File: src/rtl/usb_pkg.sv
// Shared types for the USB serial transmit path.
// Holds the bit-stuffer state encoding and the standard run length.
package usb_pkg;

  typedef enum logic [1:0] {
    IDLE,
    PASS,
    STUFF
  } stuff_state_t;

  localparam int USB_MAX_ONES = 6;

endpackage

File: src/rtl/usb_bit_stuffer_ones_run_counter.sv
// Saturating up-counter with synchronous clear and count enable; 1-cycle update.
// No backpressure: clear wins over enable, and the count holds at MAX.
module ones_run_counter #(
  parameter int             W   = 4,
  parameter logic [W-1:0]   MAX = '1
) (
  input  logic         clk,
  input  logic         rst,
  input  logic         clr,
  input  logic         en,
  output logic [W-1:0] cnt
);

  always_ff @(posedge clk) begin
    if (rst) begin
      cnt <= '0;
    end else if (clr) begin
      cnt <= '0;
    end else if (en && (cnt != MAX)) begin
      cnt <= cnt + 1'b1;
    end
  end

endmodule

File: src/rtl/usb_bit_stuffer.sv
// USB bit stuffer: inserts a 0 after MAX_ONES consecutive 1s; registered outputs, 1-cycle latency.
// Backpressure: stall is high for the single STUFF cycle; input is ignored while stalled.
module usb_bit_stuffer
  import usb_pkg::*;
#(
  parameter int MAX_ONES = USB_MAX_ONES,
  parameter int CNT_W    = 4
) (
  input  logic             clk,
  input  logic             rst,
  input  logic             in_bit,
  input  logic             in_valid,
  input  logic             in_last,
  output logic             stall,
  output logic             out_bit,
  output logic             out_valid,
  output logic             out_last,
  output logic             busy,
  output logic [CNT_W-1:0] stuff_cnt
);

  localparam int OW = $clog2(MAX_ONES + 1);

  stuff_state_t  state;
  logic          pending_last;
  logic [OW-1:0] ones_cnt;
  logic          in_stuff;
  logic          accept;
  logic          run_done;
  logic          run_clr;
  logic          run_en;
  logic          cnt_clr;

  assign in_stuff = (state == STUFF);
  assign stall    = in_stuff;
  assign busy     = (state != IDLE);
  assign accept   = in_valid && !in_stuff;

  // This accepted 1 completes the run, so a stuffed 0 must follow it.
  assign run_done = accept && in_bit && (ones_cnt == OW'(MAX_ONES - 1));

  // A run survives gaps; it ends on a 0, a stuffed 0, or a packet end.
  assign run_en  = accept && in_bit;
  assign run_clr = (accept && !in_bit) || in_stuff || (accept && in_last && !run_done);
  assign cnt_clr = accept && (state == IDLE);

  ones_run_counter #(
    .W   (OW),
    .MAX (OW'(MAX_ONES))
  ) u_run_cnt (
    .clk (clk),
    .rst (rst),
    .clr (run_clr),
    .en  (run_en),
    .cnt (ones_cnt)
  );

  ones_run_counter #(
    .W   (CNT_W),
    .MAX ('1)
  ) u_stuff_cnt (
    .clk (clk),
    .rst (rst),
    .clr (cnt_clr),
    .en  (in_stuff),
    .cnt (stuff_cnt)
  );

  always_ff @(posedge clk) begin
    if (rst) begin
      state        <= IDLE;
      pending_last <= 1'b0;
      out_bit      <= 1'b0;
      out_valid    <= 1'b0;
      out_last     <= 1'b0;
    end else begin
      out_valid <= 1'b0;
      out_last  <= 1'b0;
      case (state)
        IDLE, PASS: begin
          if (accept) begin
            out_bit   <= in_bit;
            out_valid <= 1'b1;
            if (run_done) begin
              // The packet end, if any, moves onto the stuffed 0.
              state        <= STUFF;
              pending_last <= in_last;
            end else if (in_last) begin
              state    <= IDLE;
              out_last <= 1'b1;
            end else begin
              state <= PASS;
            end
          end
        end
        STUFF: begin
          out_bit      <= 1'b0;
          out_valid    <= 1'b1;
          out_last     <= pending_last;
          pending_last <= 1'b0;
          state        <= pending_last ? IDLE : PASS;
        end
        default: begin
          state <= IDLE;
        end
      endcase
    end
  end

endmodule

File: config.mk
export PLATFORM = asap7
export DESIGN_NAME = usb_bit_stuffer
export DESIGN_NICKNAME = d
export VERILOG_FILES = /design/src/rtl/usb_pkg.sv /design/src/rtl/usb_bit_stuffer_ones_run_counter.sv /design/src/rtl/usb_bit_stuffer.sv
export SDC_FILE = /design/constraint.sdc
export NUM_CORES = 1
export LEC_CHECK = 0
export ABC_AREA = 1
export BUFFER_PORTS_ARGS = -buffer_cell BUFx2_ASAP7_75t_R
export CORE_AREA = 1 1 6.1 6.3
export CORNER = BC
export DETAILED_ROUTE_END_ITERATION = 6
export DIE_AREA = 0 0 7.1 7.3
export HOLD_SLACK_MARGIN = 5.0
export PLACE_DENSITY = 0.75
export SLEW_MARGIN = 40
export SYNTH_ARGS = -nofsm -noshare
export SYNTH_HDL_FRONTEND = slang
export SYNTH_HIERARCHICAL = 1
export SYNTH_MINIMUM_KEEP_SIZE = 0
export SYNTH_SLANG_ARGS = --single-unit
File: constraint.sdc
# times in ps, capacitances in fF
create_clock -name clk -period 205 [get_ports clk]
set_input_delay 10.25 -clock clk [delete_from_list [all_inputs] [get_ports clk]]
set_output_delay 10.25 -clock clk [all_outputs]
set_load 1 [all_outputs]
==> flow_metrics.py, run 1 <==
metrics = {
    "status": {
        "status": "completed",
    },
    "yosys": {
        "synth-compound-area-share_pct": 22.41,
        "synth_area_per_cell_um2": 0.1249,
        "synth_cell_type_count": 20,
        "synth_nets": 104,
        "yosys-top-cells-area": "DFFHQNx1, AOI21x1, NOR2x2",
        "yosys_warnings": 34,
        "synth_comb_area_leader": "simple AND/OR/NAND/NOR gates",
        "synth_top_area_share_pct": 30.66,
        "synthXorXnorAreaFrac_pct": 0,
        "synth-seq-cells": 13,
        "ys_seq_area_share_pct": 30.66,
        "synthAdderAreaFrac_pct": 0,
        "syn_inst": 99,
        "synth_area_um2": 12.36,
        "yosys.area_share.simple_pct": 35.73,
        "yosys.area.top_type": "DFFHQNx1",
    },
    "critical_path": {
        "critPathCaptureType": "flop",
        "path_class": "reg2reg",
        "arrival_ps": 211,
        "required_ps": 230,
        "startpoint_type": "flop",
        "crit_fanout": 4,
    },
    "clock_network": {
        "htreeDepth": 1,
        "clk_pin_slew_ps": 19,
        "clockBufferDepth": 2,
        "postCtsSetupRepairBufs": 0,
        "cts_resized": 0,
        "hold_buffers": 3,
        "cts_buffers": 3,
        "cts.sinks": 13,
        "insertion_delay_ps": 31,
        "cts_tree": "built",
        "root_buffer": "BUFx2",
    },
    "final_layout": {
        "fin_nets": 127,
        "syn_to_final_growth_pct": 21.70,
        "drive_gt1_share_pct": 42.15,
        "nFillCells": 150,
        "design_area_um2": 15.05,
        "final_cells": 159,
        "n_antenna_cell": 0,
    },
    "global_routing": {
        "grtUsageTotal_pct": 4.936,
        "grt_pass1_wl_um": 323,
        "grt.overflow.total": 0,
        "first_global_vias": 831,
        "grt_start_max_net_pins": 8,
    },
    "power": {
        "p_per_area_nw_per_um2": 12480,
        "intPower_w": 0.0001361,
        "seqPwrFrac_pct": 53.1,
        "power_frac_comb_pct": 15.7,
        "power.leakage_nw": 8.507,
        "p_sw_w": 0.00005166,
        "peakVddDrop_v": 0.005044,
        "p_sw_share_pct": 27.51,
        "power_frac_clock_pct": 31.2,
    },
    "route": {
        "drcViolationCount": 0,
        "drtAntennaViolNets": 0,
        "dr.first_iter.drc_count": 15,
        "avgRoutedWirePerCell_um": 1.113,
        "via_per_inst": 4.925,
        "num_vias": 783,
        "drt-total-wl_um": 177,
        "drtPass1Iterations": 2,
    },
    "timing": {
        "maxSlewHeadroom_pct": 84.92,
        "fin_crit_ps": 185.8,
        "hold_slack_ps": 7.481,
        "skew_ps": 2.228,
        "worst-slew-pin-transition_ps": 48.27,
        "max_freq_ghz": 5.381,
        "finalSetupTns_ps": 0,
        "rsz0062_at_grt": "no",
        "post-route-period-util_pct": 90.66,
        "finalSetupViolCount": 0,
        "hold_violations": 0,
        "slew_viol_final": 0,
    },
    "placement": {
        "gp_congestion": 0.4624,
        "dp_hpwl_um": 149.2,
        "dp_cells": 152,
        "placed_area_um2": 14.54,
        "io_buffers": 13,
    },
    "die": {
        "rows": 19,
        "die_x_um": 7.100,
        "start_util_pct": 47.99,
        "io_pins": 14,
        "design.core.area_um2": 25.76,
        "die-area_um2": 51.83,
        "die_height_um": 7.300,
    },
    "run": {
        "max_cap_violations": 0,
    },
    "min_path": {
        "hold_class": "in2reg",
    },
}
==> layer usage <==
metal | GRT usage, % | up-vias | routed length (um)
M1 | - | 348 | -
M2 | 9.638 | 399 | 74
M3 | 10.20 | 21 | 86
M4 | 1.543 | 15 | 6
M5 | 2.733 | 0 | 9
M6 | 0 | 0 | 0
M7 | 0 | - | 0
==> sequential cells by signal, summed over array words and instances (netlist names) <==
name,count
out_valid,1
out_last,1
state,2
pending_last,1
u_stuff_cnt/cnt,4
out_bit,1
u_run_cnt/cnt,3
==> critical path, cell delays in order (launching register included) <==
cell      delay (ps)
DFFHQNx1          49
INVx4             10
INVx1             10
NAND3x1           12
INVx1             18
AOI21x1           14
OR2x4             25
NOR2x1            16
OAI21x1           16
NOR2x2             8
==> through the flow <==
| stage | utilization, % | total power (W) | worst slack (ps) |
|---|---|---|---|
| floorplan | - | 0.0001240 | 15.31 |
| global placement | 56.42 | 0.0001316 | 18.91 |
| detailed placement | 56.42 | 0.0001317 | 15.59 |
| CTS | 58.40 | 0.0001889 | 19.62 |
| global route | 58.40 | 0.0001927 | 13.79 |
| finish | 58.40 | 0.0001878 | 19.16 |
==> cells in the mapped netlist <==
library cell / instances
OR2x4: 1
INVx2: 7
BUFx6f: 1
OA21x2: 6
NAND3x2: 1
NOR2x2: 7
INVx1: 13
NOR2x1: 11
AO21x1: 6
NOR3x2: 1
NAND2x2: 1
DFFHQNx1: 13
AOI21x1: 10
INVx4: 3
NOR3x1: 3
AND2x4: 1
OR4x1: 1
NAND2x1: 8
OAI21x1: 4
NAND3x1: 1
==> power groups by stage <==
stage | combinational (W) | sequential [W] | clock, W
floorplan | 0.0000209 | 0.000103 | 0
global placement | 0.0000283 | 0.000103 | 0
detailed placement | 0.0000284 | 0.000103 | 0
CTS | 0.0000297 | 0.0000998 | 0.0000595
global route | 0.0000308 | 0.0000998 | 0.0000620
finish | 0.0000294 | 0.0000998 | 0.0000586
==> path summary, 6_finish.rpt <==
kind,start,to,slack (ps),depth (start not counted)
worst min register to register,u_stuff_cnt/cnt[3],u_stuff_cnt/cnt[3],42,1
worst min-delay path,rst,state[1],7,3
worst max-delay path,u_run_cnt/cnt[1],u_run_cnt/cnt[1],19,9
worst max register to register,u_run_cnt/cnt[1],u_run_cnt/cnt[1],19,9
==> cell families (layout without fill, tap and decap cells) <==
kind of cell / after synthesis / count (layout)
DFF: 13 / 13
buffers and inverters: 24 / 46
and+or+nand+nor: 36 / 36
AOI/OAI and AO/OA: 26 / 26
==> cell usage in the layout (no fill, tap or decap), types with 3 or more instances in the layout <==
cell type  count
AO21x1         6
AOI21x1       10
BUFx2         20
BUFx3          3
DFFHQNx1      13
INVx1         13
INVx2          7
INVx4          3
NAND2x1        8
NOR2x1        11
NOR2x2         7
NOR3x1         3
OA21x2         6
OAI21x1        4
==> final cells by class <==
type	instances	area, um^2	area share (%)
clock buffers	4	0.2916	1.938
flip-flops and latches	13	3.791	25.19
well taps	38	1.108	7.364
inverters	23	1.239	8.236
repair buffers	19	1.429	9.496
multi-input cells	62	7.188	47.77
No activity file was read; power rests on OpenSTA's default activity.
==> inputs of run 2 (changes only) <==
--- a/config.mk
+++ b/config.mk
@@ -11,6 +11,7 @@
 export CORNER = BC
 export DETAILED_ROUTE_END_ITERATION = 6
 export DIE_AREA = 0 0 7.1 7.3
+export GPL_TIMING_DRIVEN = 0
 export HOLD_SLACK_MARGIN = 5.0
 export PLACE_DENSITY = 0.75
 export SLEW_MARGIN = 40
==> flow_metrics.py, run 2 (synthesis gave the netlist of run 1 again) <==
metrics = {
    "final_layout": {
        "nFillCells": 143,
        "top_register": "u_stuff_cnt/cnt",
        "layout_common_cells": "BUFx2, INVx1, DFFHQNx1, NOR2x1, AOI21x1",
        "largestRegisters": "u_stuff_cnt/cnt: 4 flops, u_run_cnt/cnt: 3 flops, state: 2 flops",
        "multiInputGateArea_um2": 7.188,
        "design_area_um2": 14.94,
        "final_common_cell": "BUFx2",
        "n_antenna_cell": 0,
        "fin_nets": 125,
        "register_area_um2": 3.805,
        "drive_gt1_share_pct": 42.02,
        "largest_reg_flops": 4,
        "syn_to_final_growth_pct": 20.87,
    },
    "critical_path": {
        "critPathCaptureType": "flop",
        "r2r_slack_ps": 12,
        "r2r-start": "state[0]",
        "worst-r2r-cell-count": 8,
        "path_class": "reg2reg",
        "crit_end": "u_run_cnt/cnt[2]",
        "startpoint_type": "flop",
        "crit_fanout": 7,
        "r2r_end": "u_run_cnt/cnt[2]",
        "required_ps": 228,
        "arrival_ps": 217,
        "startpoint": "state[0]",
    },
    "clock_network": {
        "insertion_delay_ps": 30,
        "cts_tree": "built",
        "cts_buffers": 3,
        "cts.sinks": 13,
        "clk_pin_slew_ps": 18,
        "htreeDepth": 1,
        "clockBufferDepth": 2,
        "postCtsSetupRepairBufs": 0,
        "root_buffer": "BUFx2",
    },
    "global_routing": {
        "grt_pass1_wl_um": 322,
        "first_global_vias": 814,
        "grt_start_max_net_pins": 8,
        "grt.overflow.total": 0,
        "grtUsageTotal_pct": 4.922,
    },
    "timing": {
        "fin_crit_ps": 193.1,
        "skew_ps": 1.651,
        "maxSlewHeadroom_pct": 87.67,
        "finalSetupTns_ps": 0,
        "rsz0062_at_grt": "no",
        "hold_violations": 0,
        "post-route-period-util_pct": 94.19,
        "finalSetupViolCount": 0,
        "max_freq_ghz": 5.179,
        "slew_viol_final": 0,
        "worst-slew-pin-transition_ps": 39.45,
    },
    "route": {
        "m2_length_um": 69,
        "drtAntennaViolNets": 0,
        "via_per_inst": 4.866,
        "drcViolationCount": 0,
        "avgRoutedWirePerCell_um": 1.083,
        "m3_length_um": 84,
        "highest_layer": "M5",
        "dr_wl_m4_um": 6,
        "dr.first_iter.drc_count": 16,
        "drtPass1Iterations": 3,
        "num_vias": 764,
        "drt-total-wl_um": 170,
    },
    "die": {
        "io_pins": 14,
        "rows": 19,
        "design.core.area_um2": 25.76,
        "start_util_pct": 47.99,
        "die-area_um2": 51.83,
        "die_height_um": 7.300,
        "die_x_um": 7.100,
    },
    "power": {
        "power.leakage_nw": 8.531,
        "p_per_area_nw_per_um2": 12480,
        "peakVddDrop_v": 0.006878,
    },
    "placement": {
        "io_buffers": 13,
        "gp_congestion": 0.4662,
        "placed_area_um2": 14.42,
        "dp_hpwl_um": 146,
    },
    "status": {
        "status": "completed",
    },
    "min_path": {
        "whs_path_depth": 3,
        "hold_class": "in2reg",
    },
    "run": {
        "max_cap_violations": 0,
    },
}
[run 2: power breakdown]
part | leakage, nW | switching, W | total, W | internal, W
Clock | 0.174 | 0.0000319 | 0.0000578 | 0.0000260
Sequential | 2.17 | 0.00000252 | 0.000100 | 0.0000975
Combinational | 6.19 | 0.0000163 | 0.0000287 | 0.0000124
Total | 8.53 | 0.0000507 | 0.000187 | 0.000136
[run 2: how the worst min path moves through the flow]
stage / startpoint / to
CTS: rst / state[1]
floorplan: rst / state[1]
global route: rst / state[1]
finish: rst / state[1]
detailed placement: rst / state[1]
global placement: rst / state[1]
[run 2: layout make-up]
| class | instances | area share [%] |
|---|---|---|
| Clock buffer | 4 | 1.951 |
| Buffer | 1 | 0.9756 |
| Tap cell | 38 | 7.415 |
| Timing Repair Buffer | 16 | 7.805 |
| Inverter | 23 | 8.293 |
| Multi-Input combinational cell | 62 | 48.10 |
| Sequential cell | 13 | 25.46 |
[run 2: critical path: stages, from the launching register on]
cell      delay [ps]
DFFHQNx2          55
INVx4             11
NOR2x2            17
NOR3x2            22
AOI21x1           13
OR2x4             25
NOR2x1            16
OAI21x1           16
NOR2x2             8
[run 2: through the flow]
stage          util [%]  setup WS, ps  hold WS (ps)  total power, W  std cells
3_3_place_gp      55.97         7.437         31.46       0.0001309        150
5_1_grt           58.01         2.043         7.984       0.0001928        157
2_1_floorplan         -         15.31         6.650       0.0001240         99
6_report          58.01         11.91         8.126       0.0001865        157
3_5_place_dp      55.97         5.807         31.41       0.0001311        150
4_1_cts           57.95         8.836         7.839       0.0001882        157
[run 2: layer usage]
layer  up-vias  GRT usage (%)
M1         345              -
M2         385          10.00
M3          22          9.886
M4          12          1.625
M5           0          2.562
M6           0              0
M7           -              0
[run 2: timing repair]
action / in CTS / in global routing
setup endpoints to repair: 0 / 2
endpoints found under the hold margin: 4 / 0
gates resized for setup: 0 / 1
hold buffers: 3 / 0
==> inputs of run 3 (changes only) <==
--- a/config.mk
+++ b/config.mk
@@ -6,14 +6,15 @@
 export NUM_CORES = 1
 export LEC_CHECK = 0
 export ABC_AREA = 1
-export BUFFER_PORTS_ARGS = -buffer_cell BUFx2_ASAP7_75t_R
 export CORE_AREA = 1 1 6.1 6.3
 export CORNER = BC
+export CTS_BUF_LIST = BUFx2_ASAP7_75t_R BUFx4_ASAP7_75t_R BUFx8_ASAP7_75t_R
 export DETAILED_ROUTE_END_ITERATION = 6
 export DIE_AREA = 0 0 7.1 7.3
+export DONT_BUFFER_PORTS = 1
 export GPL_TIMING_DRIVEN = 0
 export HOLD_SLACK_MARGIN = 5.0
-export PLACE_DENSITY = 0.75
+export PLACE_DENSITY = 0.7
 export SLEW_MARGIN = 40
 export SYNTH_ARGS = -nofsm -noshare
 export SYNTH_HDL_FRONTEND = slang
==> flow_metrics.py, run 3 (synthesis gave the netlist of run 1 again) <==
metrics = {
    "timing": {
        "hold_violations": 0,
        "post-route-period-util_pct": 94.93,
        "finalSetupViolCount": 0,
        "slew_viol_final": 0,
        "fin_crit_ps": 194.6,
        "hold_slack_ps": 6.991,
        "max_freq_ghz": 5.139,
        "rsz0062_at_grt": "no",
        "skew_ps": 3.038,
        "maxSlewHeadroom_pct": 85.06,
        "worst-slew-pin-transition_ps": 47.80,
        "finalSetupTns_ps": 0,
    },
    "route": {
        "drtAntennaViolNets": 0,
        "dr_wl_m4_um": 10,
        "drcViolationCount": 0,
        "num_vias": 758,
        "via_per_inst": 5.020,
        "highest_layer": "M5",
        "m3_length_um": 80,
        "dr.first_iter.drc_count": 12,
        "drt-total-wl_um": 167,
        "avgRoutedWirePerCell_um": 1.106,
        "drtPass1Iterations": 2,
        "m2_length_um": 66,
    },
    "power": {
        "power_frac_clock_pct": 30.4,
        "intPower_w": 0.0001297,
        "p_sw_w": 0.00005192,
        "peakVddDrop_v": 0.004553,
        "seqPwrFrac_pct": 54.9,
        "power_frac_comb_pct": 14.8,
        "power.leakage_nw": 8.151,
        "p_per_area_nw_per_um2": 12540,
        "total_power_w": 0.0001816,
        "p_sw_share_pct": 28.59,
    },
    "clock_network": {
        "hold_buffers": 9,
        "cts_tree": "built",
        "htreeDepth": 1,
        "clk_pin_slew_ps": 20,
        "cts.sinks": 13,
        "root_buffer": "BUFx2",
        "clockBufferDepth": 2,
        "cts_resized": 0,
        "insertion_delay_ps": 32,
        "cts_buffers": 3,
        "postCtsSetupRepairBufs": 0,
    },
    "run": {
        "max_cap_violations": 0,
    },
    "final_layout": {
        "syn_to_final_growth_pct": 17.10,
        "layout_common_cells": "INVx1, BUFx2, DFFHQNx1, NOR2x1, AOI21x1",
        "nFillCells": 142,
        "largestRegisters": "u_stuff_cnt/cnt: 4 flops, u_run_cnt/cnt: 3 flops, state: 2 flops",
        "drive_gt1_share_pct": 38.05,
        "largest_reg_flops": 4,
        "final_cells": 151,
        "design_area_um2": 14.48,
        "n_antenna_cell": 0,
        "top_register": "u_stuff_cnt/cnt",
        "fin_nets": 119,
    },
    "critical_path": {
        "path_class": "reg2reg",
        "arrival_ps": 216,
        "crit_fanout": 7,
        "startpoint_type": "flop",
        "critPathCaptureType": "flop",
        "required_ps": 227,
    },
    "placement": {
        "dp_cells": 137,
        "placed_area_um2": 13.47,
        "dp_hpwl_um": 134.5,
        "gp_congestion": 0.4586,
        "io_buffers": 0,
    },
    "die": {
        "die-area_um2": 51.83,
        "die_height_um": 7.300,
        "rows": 19,
        "io_pins": 14,
        "die_x_um": 7.100,
        "design.core.area_um2": 25.76,
        "start_util_pct": 47.99,
    },
    "status": {
        "status": "completed",
    },
    "global_routing": {
        "grt.overflow.total": 0,
        "grtUsageTotal_pct": 4.651,
        "first_global_vias": 751,
        "grt_pass1_wl_um": 296,
        "grt_start_max_net_pins": 9,
    },
    "min_path": {
        "hold_class": "in2reg",
    },
}
## run 3: cell count changes in the layout (fill, tap and decap cells not counted)
cell / delta
DFFHQNx2: -1
BUFx2: -7
INVx2: +1
DFFHQNx1: +1
## run 3: critical path: stages (launching register included)
cell and delay [ps]:
DFFHQNx1 56, INVx4 12, NOR2x2 19, NOR3x2 23
AOI21x1 13, OR2x4 25, NOR2x1 16, NAND2x1 10
AOI21x1 9
## run 3: layer usage
layer,up-vias,GRT usage (%)
M1,332,-
M2,388,9.507
M3,24,9.062
M4,14,1.868
M5,0,2.391
M6,0,0
M7,-,0
## run 3: worst paths after layout
path | startpoint | slack, ps | cells after the start | to
worst max-delay path | state[0] | 10 | 8 | u_run_cnt/cnt[0]
worst min-delay path | rst | 7 | 3 | out_last
worst max register to register | state[0] | 10 | 8 | u_run_cnt/cnt[0]
worst min register to register | u_stuff_cnt/cnt[3] | 42 | 1 | u_stuff_cnt/cnt[3]
## run 3: cell type report
type | count | area [um^2] | share of cell area [%]
Clock buffer | 3 | 0.2187 | 1.511
Sequential cell | 13 | 3.791 | 26.18
Timing Repair Buffer | 10 | 0.7290 | 5.035
Inverter | 23 | 1.239 | 8.560
Buffer | 1 | 0.1458 | 1.007
Clock inverter | 1 | 0.05832 | 0.4028
Multi-Input combinational cell | 62 | 7.188 | 49.65
Tap cell | 38 | 1.108 | 7.654
## run 3: power groups by stage
stage | logic (W) | clock network (W) | registers (W)
after floorplan | 0.0000209 | 0 | 0.000103
after global placement | 0.0000220 | 0 | 0.000103
after detailed placement | 0.0000221 | 0 | 0.000103
after CTS | 0.0000267 | 0.0000565 | 0.0000997
after global routing | 0.0000281 | 0.0000598 | 0.0000998
final | 0.0000268 | 0.0000551 | 0.0000997
## run 3: stage by stage
stage          setup slack, ps  util, %
6_report                 10.40    56.20
3_3_place_gp             5.493    52.29
5_1_grt                 0.2236    56.20
4_1_cts                  8.884    55.91
3_5_place_dp             5.254    52.29
2_1_floorplan            15.31        -
